$ cat src/rtl/i2c_pkg.sv
// Shared definitions for the I2C target: FSM state encoding and bus-level constants.
`timescale 1ns/1ps
package i2c_pkg;

    typedef enum logic [3:0] {
        IDLE     = 4'd0,
        ADDR     = 4'd1,
        ADDR_ACK = 4'd2,
        WR_DATA  = 4'd3,
        WR_ACK   = 4'd4,
        RD_DATA  = 4'd5,
        RD_ACK   = 4'd6,
        RD_LOAD  = 4'd7,
        IGNORE   = 4'd8
    } state_e;

    localparam logic I2C_RW_WRITE = 1'b0;
    localparam logic I2C_RW_READ  = 1'b1;
    localparam logic I2C_ACK      = 1'b0;
    localparam logic I2C_NACK     = 1'b1;

endpackage

$ cat src/rtl/i2c_target_slave_if.sv
// Pad and local sink/source signals of the I2C target, seen from the bus side (master)
// and from the block itself (slave).
`timescale 1ns/1ps
interface i2c_target_slave_if;
    logic       scl_i;
    logic       sda_i;
    logic       sda_oe;
    logic       busy;
    logic       addr_match;
    logic       wr_valid;
    logic [7:0] wr_data;
    logic       rd_req;
    logic [7:0] rd_data;
    logic       nack_seen;

    modport slave (
        input  scl_i, sda_i, rd_data,
        output sda_oe, busy, addr_match, wr_valid, wr_data, rd_req, nack_seen
    );

    modport master (
        output scl_i, sda_i, rd_data,
        input  sda_oe, busy, addr_match, wr_valid, wr_data, rd_req, nack_seen
    );
endinterface

$ cat src/rtl/i2c_sync_edge.sv
// Synchroniser for one open-drain pad input plus single-cycle rise/fall strobes.
`timescale 1ns/1ps
module i2c_sync_edge #(
    parameter int SYNC_STAGES = 2
) (
    input  logic clk,
    input  logic rst_n,
    input  logic din,
    output logic level,
    output logic rise,
    output logic fall
);

    logic [SYNC_STAGES-1:0] sync_q;
    logic                   prev_q;

    // Preset to 1 so a released (idle) bus produces no edge when reset lifts.
    always_ff @(posedge clk or negedge rst_n) begin
        if (!rst_n) begin
            sync_q <= '1;
            prev_q <= 1'b1;
        end else begin
            sync_q <= {sync_q[SYNC_STAGES-2:0], din};
            prev_q <= sync_q[SYNC_STAGES-1];
        end
    end

    assign level = sync_q[SYNC_STAGES-1];
    assign rise  = level & ~prev_q;
    assign fall  = ~level & prev_q;

endmodule

$ cat src/rtl/i2c_target_slave.sv
// 7-bit-address I2C target: START/STOP detection, address match, write sink pulses
// and read source handshake. SDA is only ever pulled low, and only changes on SCL fall.
`timescale 1ns/1ps
module i2c_target_slave
    import i2c_pkg::*;
#(
    parameter logic [6:0] SLAVE_ADDR  = 7'h50,
    parameter int         SYNC_STAGES = 2
) (
    input  logic                 clk,
    input  logic                 rst_n,
    i2c_target_slave_if.slave    bus
);

    logic scl_s, scl_rise, scl_fall;
    logic sda_s, sda_rise, sda_fall;

    i2c_sync_edge #(.SYNC_STAGES(SYNC_STAGES)) u_scl_sync (
        .clk(clk), .rst_n(rst_n), .din(bus.scl_i),
        .level(scl_s), .rise(scl_rise), .fall(scl_fall)
    );

    i2c_sync_edge #(.SYNC_STAGES(SYNC_STAGES)) u_sda_sync (
        .clk(clk), .rst_n(rst_n), .din(bus.sda_i),
        .level(sda_s), .rise(sda_rise), .fall(sda_fall)
    );

    state_e     state;
    logic [2:0] bitcnt;
    logic [7:0] shifter;
    logic       rw;
    logic       ack_phase;
    logic       sda_oe_q;
    logic       addr_match_q, wr_valid_q, rd_req_q, nack_seen_q;
    logic [7:0] wr_data_q;

    logic       start_cond, stop_cond;
    logic [7:0] shift_nxt;

    assign start_cond = sda_fall & scl_s;
    assign stop_cond  = sda_rise & scl_s;
    assign shift_nxt  = {shifter[6:0], sda_s};

    always_ff @(posedge clk or negedge rst_n) begin
        if (!rst_n) begin
            state        <= IDLE;
            bitcnt       <= 3'd7;
            shifter      <= 8'h00;
            rw           <= I2C_RW_WRITE;
            ack_phase    <= 1'b0;
            sda_oe_q     <= 1'b0;
            addr_match_q <= 1'b0;
            wr_valid_q   <= 1'b0;
            rd_req_q     <= 1'b0;
            nack_seen_q  <= 1'b0;
            wr_data_q    <= 8'h00;
        end else begin
            addr_match_q <= 1'b0;
            wr_valid_q   <= 1'b0;
            rd_req_q     <= 1'b0;
            nack_seen_q  <= 1'b0;

            // Bus conditions override any bit-level activity in every state.
            if (start_cond) begin
                sda_oe_q  <= 1'b0;
                bitcnt    <= 3'd7;
                shifter   <= 8'h00;
                ack_phase <= 1'b0;
                state     <= ADDR;
            end else if (stop_cond) begin
                sda_oe_q  <= 1'b0;
                ack_phase <= 1'b0;
                state     <= IDLE;
            end else begin
                case (state)
                    ADDR: if (scl_rise) begin
                        shifter <= shift_nxt;
                        if (bitcnt == 3'd0) begin
                            if (shift_nxt[7:1] == SLAVE_ADDR) begin
                                addr_match_q <= 1'b1;
                                rw           <= shift_nxt[0];
                                rd_req_q     <= (shift_nxt[0] == I2C_RW_READ);
                                ack_phase    <= 1'b0;
                                state        <= ADDR_ACK;
                            end else begin
                                state <= IGNORE;
                            end
                        end else begin
                            bitcnt <= bitcnt - 3'd1;
                        end
                    end

                    ADDR_ACK: if (scl_fall) begin
                        if (!ack_phase) begin
                            sda_oe_q  <= 1'b1;
                            ack_phase <= 1'b1;
                        end else begin
                            ack_phase <= 1'b0;
                            bitcnt    <= 3'd7;
                            if (rw == I2C_RW_READ) begin
                                shifter  <= bus.rd_data;
                                sda_oe_q <= ~bus.rd_data[7];
                                state    <= RD_DATA;
                            end else begin
                                sda_oe_q <= 1'b0;
                                state    <= WR_DATA;
                            end
                        end
                    end

                    WR_DATA: if (scl_rise) begin
                        shifter <= shift_nxt;
                        if (bitcnt == 3'd0) begin
                            wr_data_q  <= shift_nxt;
                            wr_valid_q <= 1'b1;
                            ack_phase  <= 1'b0;
                            state      <= WR_ACK;
                        end else begin
                            bitcnt <= bitcnt - 3'd1;
                        end
                    end

                    WR_ACK: if (scl_fall) begin
                        if (!ack_phase) begin
                            sda_oe_q  <= 1'b1;
                            ack_phase <= 1'b1;
                        end else begin
                            sda_oe_q  <= 1'b0;
                            ack_phase <= 1'b0;
                            bitcnt    <= 3'd7;
                            state     <= WR_DATA;
                        end
                    end

                    // The MSB went out when the byte was loaded; each later fall presents the next bit.
                    RD_DATA: if (scl_fall) begin
                        if (bitcnt == 3'd0) begin
                            sda_oe_q <= 1'b0;
                            state    <= RD_ACK;
                        end else begin
                            bitcnt   <= bitcnt - 3'd1;
                            shifter  <= {shifter[6:0], 1'b0};
                            sda_oe_q <= ~shifter[6];
                        end
                    end

                    RD_ACK: if (scl_rise) begin
                        if (sda_s == I2C_ACK) begin
                            rd_req_q <= 1'b1;
                            state    <= RD_LOAD;
                        end else begin
                            nack_seen_q <= 1'b1;
                            state       <= IGNORE;
                        end
                    end

                    RD_LOAD: if (scl_fall) begin
                        shifter  <= bus.rd_data;
                        sda_oe_q <= ~bus.rd_data[7];
                        bitcnt   <= 3'd7;
                        state    <= RD_DATA;
                    end

                    IGNORE: sda_oe_q <= 1'b0;

                    default: state <= IDLE;
                endcase
            end
        end
    end

    assign bus.sda_oe     = sda_oe_q;
    assign bus.busy       = (state != IDLE);
    assign bus.addr_match = addr_match_q;
    assign bus.wr_valid   = wr_valid_q;
    assign bus.wr_data    = wr_data_q;
    assign bus.rd_req     = rd_req_q;
    assign bus.nack_seen  = nack_seen_q;

endmodule

$ cat src/flat_wrapper.sv
// flat-port wrapper written by rule: the top's interface ports become plain ports
module i2c_target_slave_flat import i2c_pkg::*;
#(
    parameter logic [6:0] SLAVE_ADDR  = 7'h50,
    parameter int         SYNC_STAGES = 2
)
  (clk, rst_n, bus_scl_i, bus_sda_i, bus_rd_data, bus_sda_oe, bus_busy, bus_addr_match, bus_wr_valid, bus_wr_data, bus_rd_req, bus_nack_seen);
  i2c_target_slave_if bus_i ();
  input  logic clk;
  input  logic rst_n;
  input wire logic [$bits(bus_i.scl_i)-1:0] bus_scl_i;
  input wire logic [$bits(bus_i.sda_i)-1:0] bus_sda_i;
  input wire logic [$bits(bus_i.rd_data)-1:0] bus_rd_data;
  output wire logic [$bits(bus_i.sda_oe)-1:0] bus_sda_oe;
  output wire logic [$bits(bus_i.busy)-1:0] bus_busy;
  output wire logic [$bits(bus_i.addr_match)-1:0] bus_addr_match;
  output wire logic [$bits(bus_i.wr_valid)-1:0] bus_wr_valid;
  output wire logic [$bits(bus_i.wr_data)-1:0] bus_wr_data;
  output wire logic [$bits(bus_i.rd_req)-1:0] bus_rd_req;
  output wire logic [$bits(bus_i.nack_seen)-1:0] bus_nack_seen;
  assign bus_i.scl_i = bus_scl_i;
  assign bus_i.sda_i = bus_sda_i;
  assign bus_i.rd_data = bus_rd_data;
  assign bus_sda_oe = bus_i.sda_oe;
  assign bus_busy = bus_i.busy;
  assign bus_addr_match = bus_i.addr_match;
  assign bus_wr_valid = bus_i.wr_valid;
  assign bus_wr_data = bus_i.wr_data;
  assign bus_rd_req = bus_i.rd_req;
  assign bus_nack_seen = bus_i.nack_seen;
  i2c_target_slave #(.SLAVE_ADDR(SLAVE_ADDR), .SYNC_STAGES(SYNC_STAGES)) u_core (.clk(clk), .rst_n(rst_n), .bus(bus_i));
endmodule
$ cat config.mk
export PLATFORM = ihp-sg13g2
export DESIGN_NAME = i2c_target_slave_flat
export DESIGN_NICKNAME = d
export VERILOG_FILES = /design/src/rtl/i2c_pkg.sv /design/src/rtl/i2c_target_slave_if.sv /design/src/rtl/i2c_sync_edge.sv /design/src/rtl/i2c_target_slave.sv /design/src/flat_wrapper.sv
export SDC_FILE = /design/constraint.sdc
export NUM_CORES = 1
export LEC_CHECK = 0
export ABC_AREA = 1
export BUFFER_PORTS_ARGS = -buffer_cell sg13g2_buf_1
export CAP_MARGIN = 20
export CORE_MARGIN = 22
export CORE_UTILIZATION = 36
export DETAILED_ROUTE_END_ITERATION = 16
export PLACE_DENSITY = 0.62
export RECOVER_POWER = 25
export SLEW_MARGIN = 30
export SYNTH_ARGS = -nofsm -noshare
export SYNTH_HDL_FRONTEND = slang
export SYNTH_SLANG_ARGS = --single-unit
$ cat constraint.sdc
create_clock -name clk -period 3.05 [get_ports clk]
set_clock_uncertainty 0.05 [all_clocks]
set_input_delay 0.61 -clock clk [delete_from_list [all_inputs] [get_ports clk]]
set_output_delay 0.61 -clock clk [all_outputs]
set_load 0.1 [all_outputs]
==> flow_metrics.py, run 1 <==
metrics = {
    "hold_path": {
        "min_delay_path_depth": 0,
        "hold_path_end": "u_core.u_sda_sync.sync_q[1]",
        "min_from": "u_core.u_sda_sync.sync_q[0]",
        "hold_class": "flop to flop",
    },
    "die": {
        "coreArea_um2": 9300,
        "fp.dieW_um": 143,
        "start_util": 0.377,
        "dieArea_um2": 20400,
        "nWellTaps": 0,
        "pin_count": 26,
        "fp.dieH_um": 143,
        "rows": 25,
    },
    "synth": {
        "netlist_area_um2": 3510,
        "synth_top_cells_by_count": "85 x nand2_1, 35 x dfrbpq_1, 29 x inv_1, 29 x nand3_1, 24 x nor2_1",
        "yosys_register_bits": 35,
        "synth_nets": 274,
        "synth_cell_types": 19,
        "synthTopCellsByArea": "dfrbpq_1 49%, nand2_1 18%, nand3_1 7.5%",
        "yosys.cell_count.top_type": "nand2_1",
        "synthCells": 262,
        "yosysWarnings": 1,
        "synth-main-ff-cell": "dfrbpq_1",
        "synth_top_area_share": 0.489,
        "ys_seq_area_frac": 0.489,
        "syn_area_per_cell_um2": 13.4,
        "synth.largest_area_cell": "dfrbpq_1",
    },
    "critical_path": {
        "cp_cell_sequence": "nor2_1 -> nand2_1 -> buf_1",
        "critical_path_arrival_ns": 1.03,
        "startpoint_type": "flop",
        "critPathTopFamily": "buffers and inverters",
        "cp_slowest_stage_delay_ns": 0.30,
        "path_buf_inv": 1,
        "critical_path_required_ns": 2.39,
        "crit_slowest_cell": "buf_1",
        "reg2regPathDepth": 9,
        "end_kind": "primary output",
        "timing.rr.end": "u_core.state[0]",
        "crit-reg2reg-launch": "u_core.u_sda_sync.sync_q[1]",
        "critical_path_class": "flop to primary output",
        "reg2reg_slack_ns": 1.63,
        "worstPathMaxFanout": 7,
    },
    "grt": {
        "grt_pass1_wl_um": 9820,
        "track_usage": 0.0442,
        "antenna_found_initial": 0,
        "grt_overflow": 0,
        "grt_pass1_vias": 1763,
        "grt_start_max_net_pins": 9,
    },
    "sta": {
        "worst_slack_ns": 1.36,
        "slew_viol_final": 0,
        "period_share": 0.554,
        "drv_fanout": 0,
        "worst-slew-pin-transition_ns": 0.424,
        "finalSetupViolations": 0,
        "final-hold-violation-count": 0,
        "max_freq_mhz": 592,
        "post-route-min-period_ns": 1.69,
        "tns_ns": 0,
        "grt_setup_unrepaired": "false",
        "slew_headroom": 0.831,
    },
    "power_and_ir_drop": {
        "power.density_nw_per_um2": 307,
        "p_leak_uw": 0.343,
        "ir_worst_vdd_mv": 2.82,
    },
    "cells_and_area": {
        "stdcell_area_um2": 3890,
        "antenna-diode-count": 0,
        "layout-drive-gt1-share": 0.0682,
        "nets": 317,
        "area_growth_pct": 10.8,
    },
    "drt": {
        "vias_per_cell": 5.46,
        "ant_nets": 0,
        "dr.pass1.iters": 4,
        "dr_total_vias": 1683,
        "routedWlPerCell_um": 20.0,
        "drt_iter0_markers": 71,
        "route.detailed.drc": 0,
        "drt-total-wl_um": 6150,
    },
    "placement": {
        "place_congestion": 0.479,
        "hpwl_um": 4920,
        "placed_area_um2": 3730,
        "dp_slack_ns": 1.39,
        "io_buffers": 25,
    },
    "clocking": {
        "path_clk_slew_ns": 0.04,
        "post-cts-setup-buffers": 0,
        "cts.sinks": 35,
        "post_cts_resize_count": 0,
        "cts_buffer_depth": 2,
        "clkLatencyLatePin_ns": 0.22,
        "htreeDepth": 3,
        "cts-root-buf": "buf_4",
        "ctsHoldBuffers": 0,
        "cts_buffers": 9,
        "cts_tree": "built",
    },
    "run_status": {
        "outcome": "finished, final reports clean",
    },
    "flow_run": {
        "maxCapViolations": 0,
    },
}
==> worst register-to-register path: cells and delay by family, from the launching register on <==
kind	cells	stage delay (ns)
and+or+nand+nor	7	0.79
DFF	1	0.30
buffers and inverters	2	0.16
==> through the flow <==
step           total power [uW]   util  cells  hold WS (ns)
2_1_floorplan               922      -    262         0.134
4_1_cts                    1210  0.418    308         0.144
3_3_place_gp                982  0.401    294         0.139
6_report                   1190  0.418    308         0.141
3_5_place_dp                983  0.401    294         0.134
5_1_grt                    1260  0.418    308         0.151
==> power by group <==
| part | switching (uW) | internal (uW) |
|---|---|---|
| registers | 32.4 | 714 |
| clock network | 108 | 113 |
| logic | 158 | 68.6 |
==> kinds of logic after synthesis <==
kind of cell / Yosys count / share of synthesized area
AO/OA/AOI/OAI: 26 / 0.0672
flip-flops: 35 / 0.489
XOR/XNOR: 2 / 0.00827
buffers and inverters: 36 / 0.0646
AND/OR/NAND/NOR: 163 / 0.371
==> worst max path at each step <==
| stage | cells past startpoint | to | from | slack (ns) |
|---|---|---|---|---|
| 2_1_floorplan | 2 | bus_busy | u_core.state[3] | 1.53 |
| 3_3_place_gp | 4 | u_core.bus.wr_data[5] | rst_n | 1.41 |
| 3_5_place_dp | 4 | u_core.bus.wr_data[2] | rst_n | 1.39 |
| 4_1_cts | 3 | bus_busy | u_core.state[3] | 1.34 |
| 5_1_grt | 3 | bus_busy | u_core.state[3] | 1.25 |
| 6_report | 3 | bus_busy | u_core.state[3] | 1.36 |
==> state kept, by name, indices dropped and copies added (netlist names), 2 cells and up <==
register and flops:
u_core.bitcnt 3, u_core.bus.wr_data 8, u_core.shifter 7, u_core.state 4, u_core.u_scl_sync.sync_q 2, u_core.u_sda_sync.sync_q 2
==> cells in the final DEF, fill, tap and decap left out <==
cell      count
nor2_1       24
nor2_2        4
nor3_1       10
inv_1        34
nand2b_1      3
buf_4         9
nand2_2       3
dfrbpq_1     35
xnor2_1       2
nor2b_1       3
buf_1        35
a21oi_1       6
nand4_1       1
inv_2         2
nand3_1      29
o21ai_1      20
nand2_1      85
nor3_2        1
inv_4         2
==> area by class of cell <==
class / instances / area, um^2
Multi-Input combinational cell: 191 / 1570
Clock buffer: 9 / 131
Sequential cell: 35 / 1710
Fill cell: 624 / 5410
Inverter: 33 / 194
Timing Repair Buffer: 35 / 254
Clock inverter: 5 / 27.2
==> per-layer routing <==
layer / GRT usage / up-vias / wire [um]
Metal5: 0 / - / 0
Metal4: 0 / 0 / 61
Metal3: 0.0761 / 11 / 2880
Metal2: 0.104 / 723 / 3210
Metal1: - / 949 / -
Note: power is estimated with default switching activity, not from simulation.
==> inputs of run 2 (changes only) <==
==> constraint.sdc (replaced) <==
create_clock -name clk -period 1.76 [get_ports clk]
set_clock_uncertainty 0.05 [all_clocks]
set_input_delay 0.352 -clock clk [delete_from_list [all_inputs] [get_ports clk]]
set_output_delay 0.352 -clock clk [all_outputs]
set_load 0.1 [all_outputs]
==> run 2 against run 1 <==
  * Global-route usage grew 0.26 points
  * Largest cell class unchanged
  * Count of clock-buffer cells in the layout unchanged
  * Sequential share of layout area is 0.10 points lower
  * Die area unchanged
  * Sequential power increased by 74%
  * Register-to-register slack got worse by 1.3 ns
  * Cell area increased by 0.23%
  * First-iteration DRC count grew 48%
==> flow_metrics.py, run 2 (same netlist as run 1, synthesis figures left out) <==
metrics = {
    "sta": {
        "period_share": 0.836,
        "finalSetupViolations": 0,
        "max_freq_mhz": 680,
        "final-hold-violation-count": 0,
        "worst_slack_ns": 0.289,
        "worst-slew-pin-transition_ns": 0.424,
        "slew_viol_final": 0,
        "grt_setup_unrepaired": "false",
        "post-route-min-period_ns": 1.47,
        "drv_fanout": 0,
        "tns_ns": 0,
        "slew_headroom": 0.831,
    },
    "die": {
        "nWellTaps": 0,
        "start_util": 0.377,
        "rows": 25,
        "pin_count": 26,
        "coreArea_um2": 9300,
        "dieArea_um2": 20400,
        "fp.dieW_um": 143,
        "fp.dieH_um": 143,
    },
    "critical_path": {
        "end_kind": "primary output",
        "startpoint_type": "flop",
        "critical_path_required_ns": 1.36,
        "path_buf_inv": 1,
        "cp_slowest_stage_delay_ns": 0.31,
        "crit_slowest_cell": "buf_1",
        "cp_cell_sequence": "nor2_1 -> nand2_1 -> buf_1",
        "critical_path_arrival_ns": 1.07,
        "critical_path_class": "flop to primary output",
        "worstPathMaxFanout": 7,
        "critPathTopFamily": "simple AND/OR/NAND/NOR gates",
    },
    "cells_and_area": {
        "final_cell_mix": "85 x nand2_1, 35 x buf_1, 35 x dfrbpq_1, 34 x inv_1, 29 x nand3_1",
        "largest_reg_flops": 8,
        "nFillCells": 617,
        "area_growth_pct": 11.1,
        "final_common_cell": "nand2_1",
        "nets": 318,
        "layout-drive-gt1-share": 0.0712,
        "antenna-diode-count": 0,
    },
    "drt": {
        "vias_per_cell": 5.68,
        "routedWlPerCell_um": 20.8,
        "dr_total_vias": 1755,
        "dr.pass1.iters": 4,
        "ant_nets": 0,
        "drt-total-wl_um": 6430,
        "drt_iter0_markers": 105,
        "route.detailed.drc": 0,
    },
    "clocking": {
        "cts.sinks": 35,
        "path_clk_slew_ns": 0.04,
        "clkLatencyLatePin_ns": 0.23,
        "cts_buffers": 9,
        "ctsHoldBuffers": 0,
        "htreeDepth": 3,
        "cts_tree": "built",
        "post-cts-setup-buffers": 0,
        "post_cts_resize_count": 0,
        "cts_buffer_depth": 2,
        "cts-root-buf": "buf_4",
    },
    "flow_run": {
        "maxCapViolations": 0,
    },
    "grt": {
        "grt_overflow": 0,
        "track_usage": 0.0468,
        "antenna_found_initial": 0,
        "grt_pass1_wl_um": 10400,
        "grt_start_max_net_pins": 9,
        "grt_pass1_vias": 1846,
    },
    "power_and_ir_drop": {
        "ir_worst_vdd_mv": 4.77,
        "power.density_nw_per_um2": 532,
        "p_leak_uw": 0.346,
    },
    "placement": {
        "dp_slack_ns": 0.354,
        "io_buffers": 25,
        "place_congestion": 0.488,
        "hpwl_um": 5050,
    },
    "hold_path": {
        "hold_class": "flop to flop",
    },
    "run_status": {
        "outcome": "finished, final reports clean",
    },
}
==> run 2: worst paths after layout <==
check                      slack [ns]                   startpoint                           to  cells after the start
max                              0.29              u_core.state[3]                     bus_busy                      3
min                              0.15  u_core.u_sda_sync.sync_q[0]  u_core.u_sda_sync.sync_q[1]                      0
max reg2reg                      0.36  u_core.u_sda_sync.sync_q[1]            u_core.shifter[1]                      9
min reg2reg                      0.15  u_core.u_sda_sync.sync_q[0]  u_core.u_sda_sync.sync_q[1]                      0
max in group asynchronous        0.82                        rst_n     u_core.u_sda_sync.prev_q                      3
min in group asynchronous        0.40                        rst_n  u_core.u_scl_sync.sync_q[0]                      1
==> run 2: stage by stage <==
| stage | cell area [um^2] | utilization | hold slack, ns | total power, uW | std cells |
|---|---|---|---|---|---|
| 4_1_cts | 3900 | 0.419 | 0.148 | 2100 | 309 |
| 2_1_floorplan | 3510 | - | 0.134 | 1600 | 262 |
| 3_3_place_gp | 3740 | 0.402 | 0.134 | 1700 | 295 |
| 5_1_grt | 3900 | 0.419 | 0.139 | 2190 | 309 |
| 6_report | 3900 | 0.419 | 0.146 | 2080 | 309 |
| 3_5_place_dp | 3740 | 0.402 | 0.135 | 1700 | 295 |
==> run 2: final cells by class <==
class	instances	area (um^2)	share of cell area
clock buffer	9	131	0.0335
clock inverter	5	27.2	0.00698
inverter	33	194	0.0498
multi-input combinational	191	1570	0.402
sequential	35	1710	0.440
timing repair buffer	36	263	0.0675
==> run 2: layer usage <==
layer | wire (um) | GRT usage | up-vias
Metal5 | 0 | 0 | -
Metal3 | 3010 | 0.0764 | 34
Metal1 | - | - | 951
Metal2 | 3180 | 0.115 | 770
Metal4 | 243 | 0 | 0
==> run 2: power breakdown <==
group / internal, uW / switching (uW)
logic: 119 / 269
clock network: 196 / 194
registers: 1240 / 59.7
total: 1550 / 522
==> inputs of run 3 (changes only) <==
--- a/config.mk
+++ b/config.mk
@@ -11,7 +11,7 @@
 export CORE_MARGIN = 22
 export CORE_UTILIZATION = 36
 export DETAILED_ROUTE_END_ITERATION = 16
-export PLACE_DENSITY = 0.62
+export PLACE_DENSITY = 0.65
 export RECOVER_POWER = 25
 export SLEW_MARGIN = 30
 export SYNTH_ARGS = -nofsm -noshare
==> constraint.sdc (replaced) <==
create_clock -name clk -period 1.2 [get_ports clk]
set_clock_uncertainty 0.05 [all_clocks]
set_input_delay 0.24 -clock clk [delete_from_list [all_inputs] [get_ports clk]]
set_output_delay 0.24 -clock clk [all_outputs]
set_load 0.1 [all_outputs]
==> run 3 against run 2 <==
  * Total power grew 56%
  * Largest cell class unchanged
  * Worst setup slack lost 0.26 ns
  * Flip-flop and latch count is the same
  * First-iteration DRC count shrank 10%
  * Core utilization grew 6.9 points
  * Cell area grew 17%
==> flow_metrics.py, run 3 (same netlist as run 1, synthesis figures left out) <==
metrics = {
    "clocking": {
        "cts-root-buf": "buf_4",
        "htreeDepth": 3,
        "cts_buffers": 9,
        "path_clk_slew_ns": 0.04,
        "clkLatencyLatePin_ns": 0.22,
        "cts_tree": "built",
        "cts_buffer_depth": 2,
        "cts.sinks": 35,
    },
    "grt": {
        "grt_start_max_net_pins": 9,
        "grt_pass1_vias": 1870,
        "grt_overflow": 0,
        "grt_pass1_wl_um": 10500,
        "antenna_found_initial": 0,
        "track_usage": 0.0474,
    },
    "power_and_ir_drop": {
        "power.density_nw_per_um2": 713,
        "comb_power_share": 0.231,
        "clockPowerShare": 0.175,
        "p_sw_frac": 0.256,
        "p_int_uw": 2410,
        "ir_worst_vdd_mv": 7.81,
        "finalPower_uw": 3240,
        "p_leak_uw": 0.317,
        "seq_power_share": 0.594,
        "p_switching_uw": 829,
    },
    "critical_path": {
        "reg2reg_slack_ns": 0.03,
        "critPathMostFrequentCell": "buf_1",
        "critical_path_class": "flop to flop",
        "cp_slowest_stage_delay_ns": 0.20,
        "end_kind": "flop",
        "critical_path_arrival_ns": 1.23,
        "timing.rr.end": "u_core.bus.sda_oe",
        "reg2regPathDepth": 10,
        "path_buf_inv": 4,
        "startpoint_type": "flop",
        "cp_cell_sequence": "buf_1 -> nor3_2 -> buf_2 -> nand3_1 -> buf_1 -> buf_1 -> nand2b_1 -> nand3_1 -> nand2_1 -> nand2_1",
        "crit-reg2reg-launch": "u_core.state[3]",
        "path_depth": 10,
        "crit_slowest_cell": "dfrbpq_2",
        "critical_path_required_ns": 1.26,
        "worstPathMaxFanout": 4,
        "critPathTopFamily": "simple AND/OR/NAND/NOR gates",
    },
    "sta": {
        "worst-slew-pin-transition_ns": 0.240,
        "slew_viol_final": 0,
        "drv_fanout": 0,
        "tns_ns": 0,
        "final-hold-violation-count": 0,
        "max_freq_mhz": 852,
        "post-route-min-period_ns": 1.17,
        "grt_setup_unrepaired": "true",
        "period_share": 0.978,
        "finalSetupViolations": 0,
        "slew_headroom": 0.904,
    },
    "flow_run": {
        "maxCapViolations": 0,
    },
    "drt": {
        "drt-total-wl_um": 6730,
        "ant_nets": 0,
        "routedWlPerCell_um": 18.9,
        "drt_iter0_markers": 94,
        "route.detailed.drc": 0,
        "vias_per_cell": 5.13,
        "dr_total_vias": 1831,
        "dr.pass1.iters": 4,
    },
    "cells_and_area": {
        "final_cell_mix": "64 x nand2_1, 60 x buf_1, 31 x inv_1, 29 x nand3_1, 28 x dfrbpq_1",
        "area_growth_pct": 29.4,
        "nets": 366,
        "final_core_util": 0.488,
        "layout-drive-gt1-share": 0.241,
        "antenna-diode-count": 0,
        "final_common_cell": "nand2_1",
        "instances_no_fill": 357,
        "largest_reg_flops": 8,
        "nFillCells": 584,
    },
    "die": {
        "start_util": 0.377,
        "dieArea_um2": 20400,
        "pin_count": 26,
        "fp.dieH_um": 143,
        "nWellTaps": 0,
        "fp.dieW_um": 143,
        "coreArea_um2": 9300,
        "rows": 25,
    },
    "placement": {
        "place_congestion": 0.480,
        "io_buffers": 25,
        "placed_cells": 331,
        "hpwl_um": 5250,
    },
    "hold_path": {
        "min_from": "bus_sda_i",
        "min_delay_path_depth": 2,
        "hold_class": "input port to flop",
        "hold_path_end": "u_core.u_sda_sync.sync_q[0]",
    },
    "run_status": {
        "outcome": "finished, final reports clean",
    },
}
run 3: changes by cell type in the layout (fill, tap and decap cells not counted), sizes merged:
cell	change
buf	+48
run 3: what timing repair did:
| item | 4_1_cts | 5_1_grt |
|---|---|---|
| setup buffers | 1 | 11 |
| endpoints found under the setup margin | 27 | 28 |
| gates resized for setup | 4 | 41 |
| pin swaps | 2 | 7 |
| hold buffers | 0 | 0 |
run 3: layout make-up:
| type | count | area (um^2) | area share |
|---|---|---|---|
| multi-input combinational | 191 | 1690 | 0.372 |
| inverter | 33 | 207 | 0.0455 |
| clock buffer | 9 | 131 | 0.0288 |
| timing repair buffer | 84 | 762 | 0.168 |
| clock inverter | 5 | 27.2 | 0.00599 |
| sequential | 35 | 1730 | 0.380 |
run 3: layer usage:
| layer | wire, um | global-route usage |
|---|---|---|
| Metal2 | 3590 | 0.114 |
| Metal3 | 3070 | 0.0800 |
| Metal4 | 74 | 0 |
| Metal5 | 0 | 0 |
run 3: power by group through the flow:
stage               Clock [uW]  Sequential (uW)  Combinational (uW)
finish                     568             1920                 746
global route               647             1940                 825
global placement             0             1920                 652
detailed placement           0             1920                 648
floorplan                    0             1950                 394
CTS                        592             1910                 668
run 3: how the worst max path moves through the flow:
stage / endpoint / slack, ns / start
2_1_floorplan: u_core.shifter[0] / 0.02 / u_core.u_sda_sync.sync_q[1]
3_3_place_gp: u_core.bus.rd_req / -0.06 / u_core.state[2]
3_5_place_dp: u_core.bus.rd_req / -0.08 / u_core.state[2]
4_1_cts: u_core.bus.rd_req / -0.01 / u_core.state[2]
5_1_grt: u_core.state[3] / -0.06 / u_core.u_sda_sync.sync_q[1]
6_report: u_core.bus.sda_oe / 0.03 / u_core.state[3]
run 3: metrics by stage:
step	cell area, um^2	setup slack, ns	hold slack [ns]
after floorplan	3510	0.0189	0.134
after global placement	4110	-0.0557	0.135
final	4540	0.0260	0.0660
after CTS	4310	-0.0143	0.0561
after detailed placement	4110	-0.0816	0.134
after global routing	4540	-0.0594	0.0381
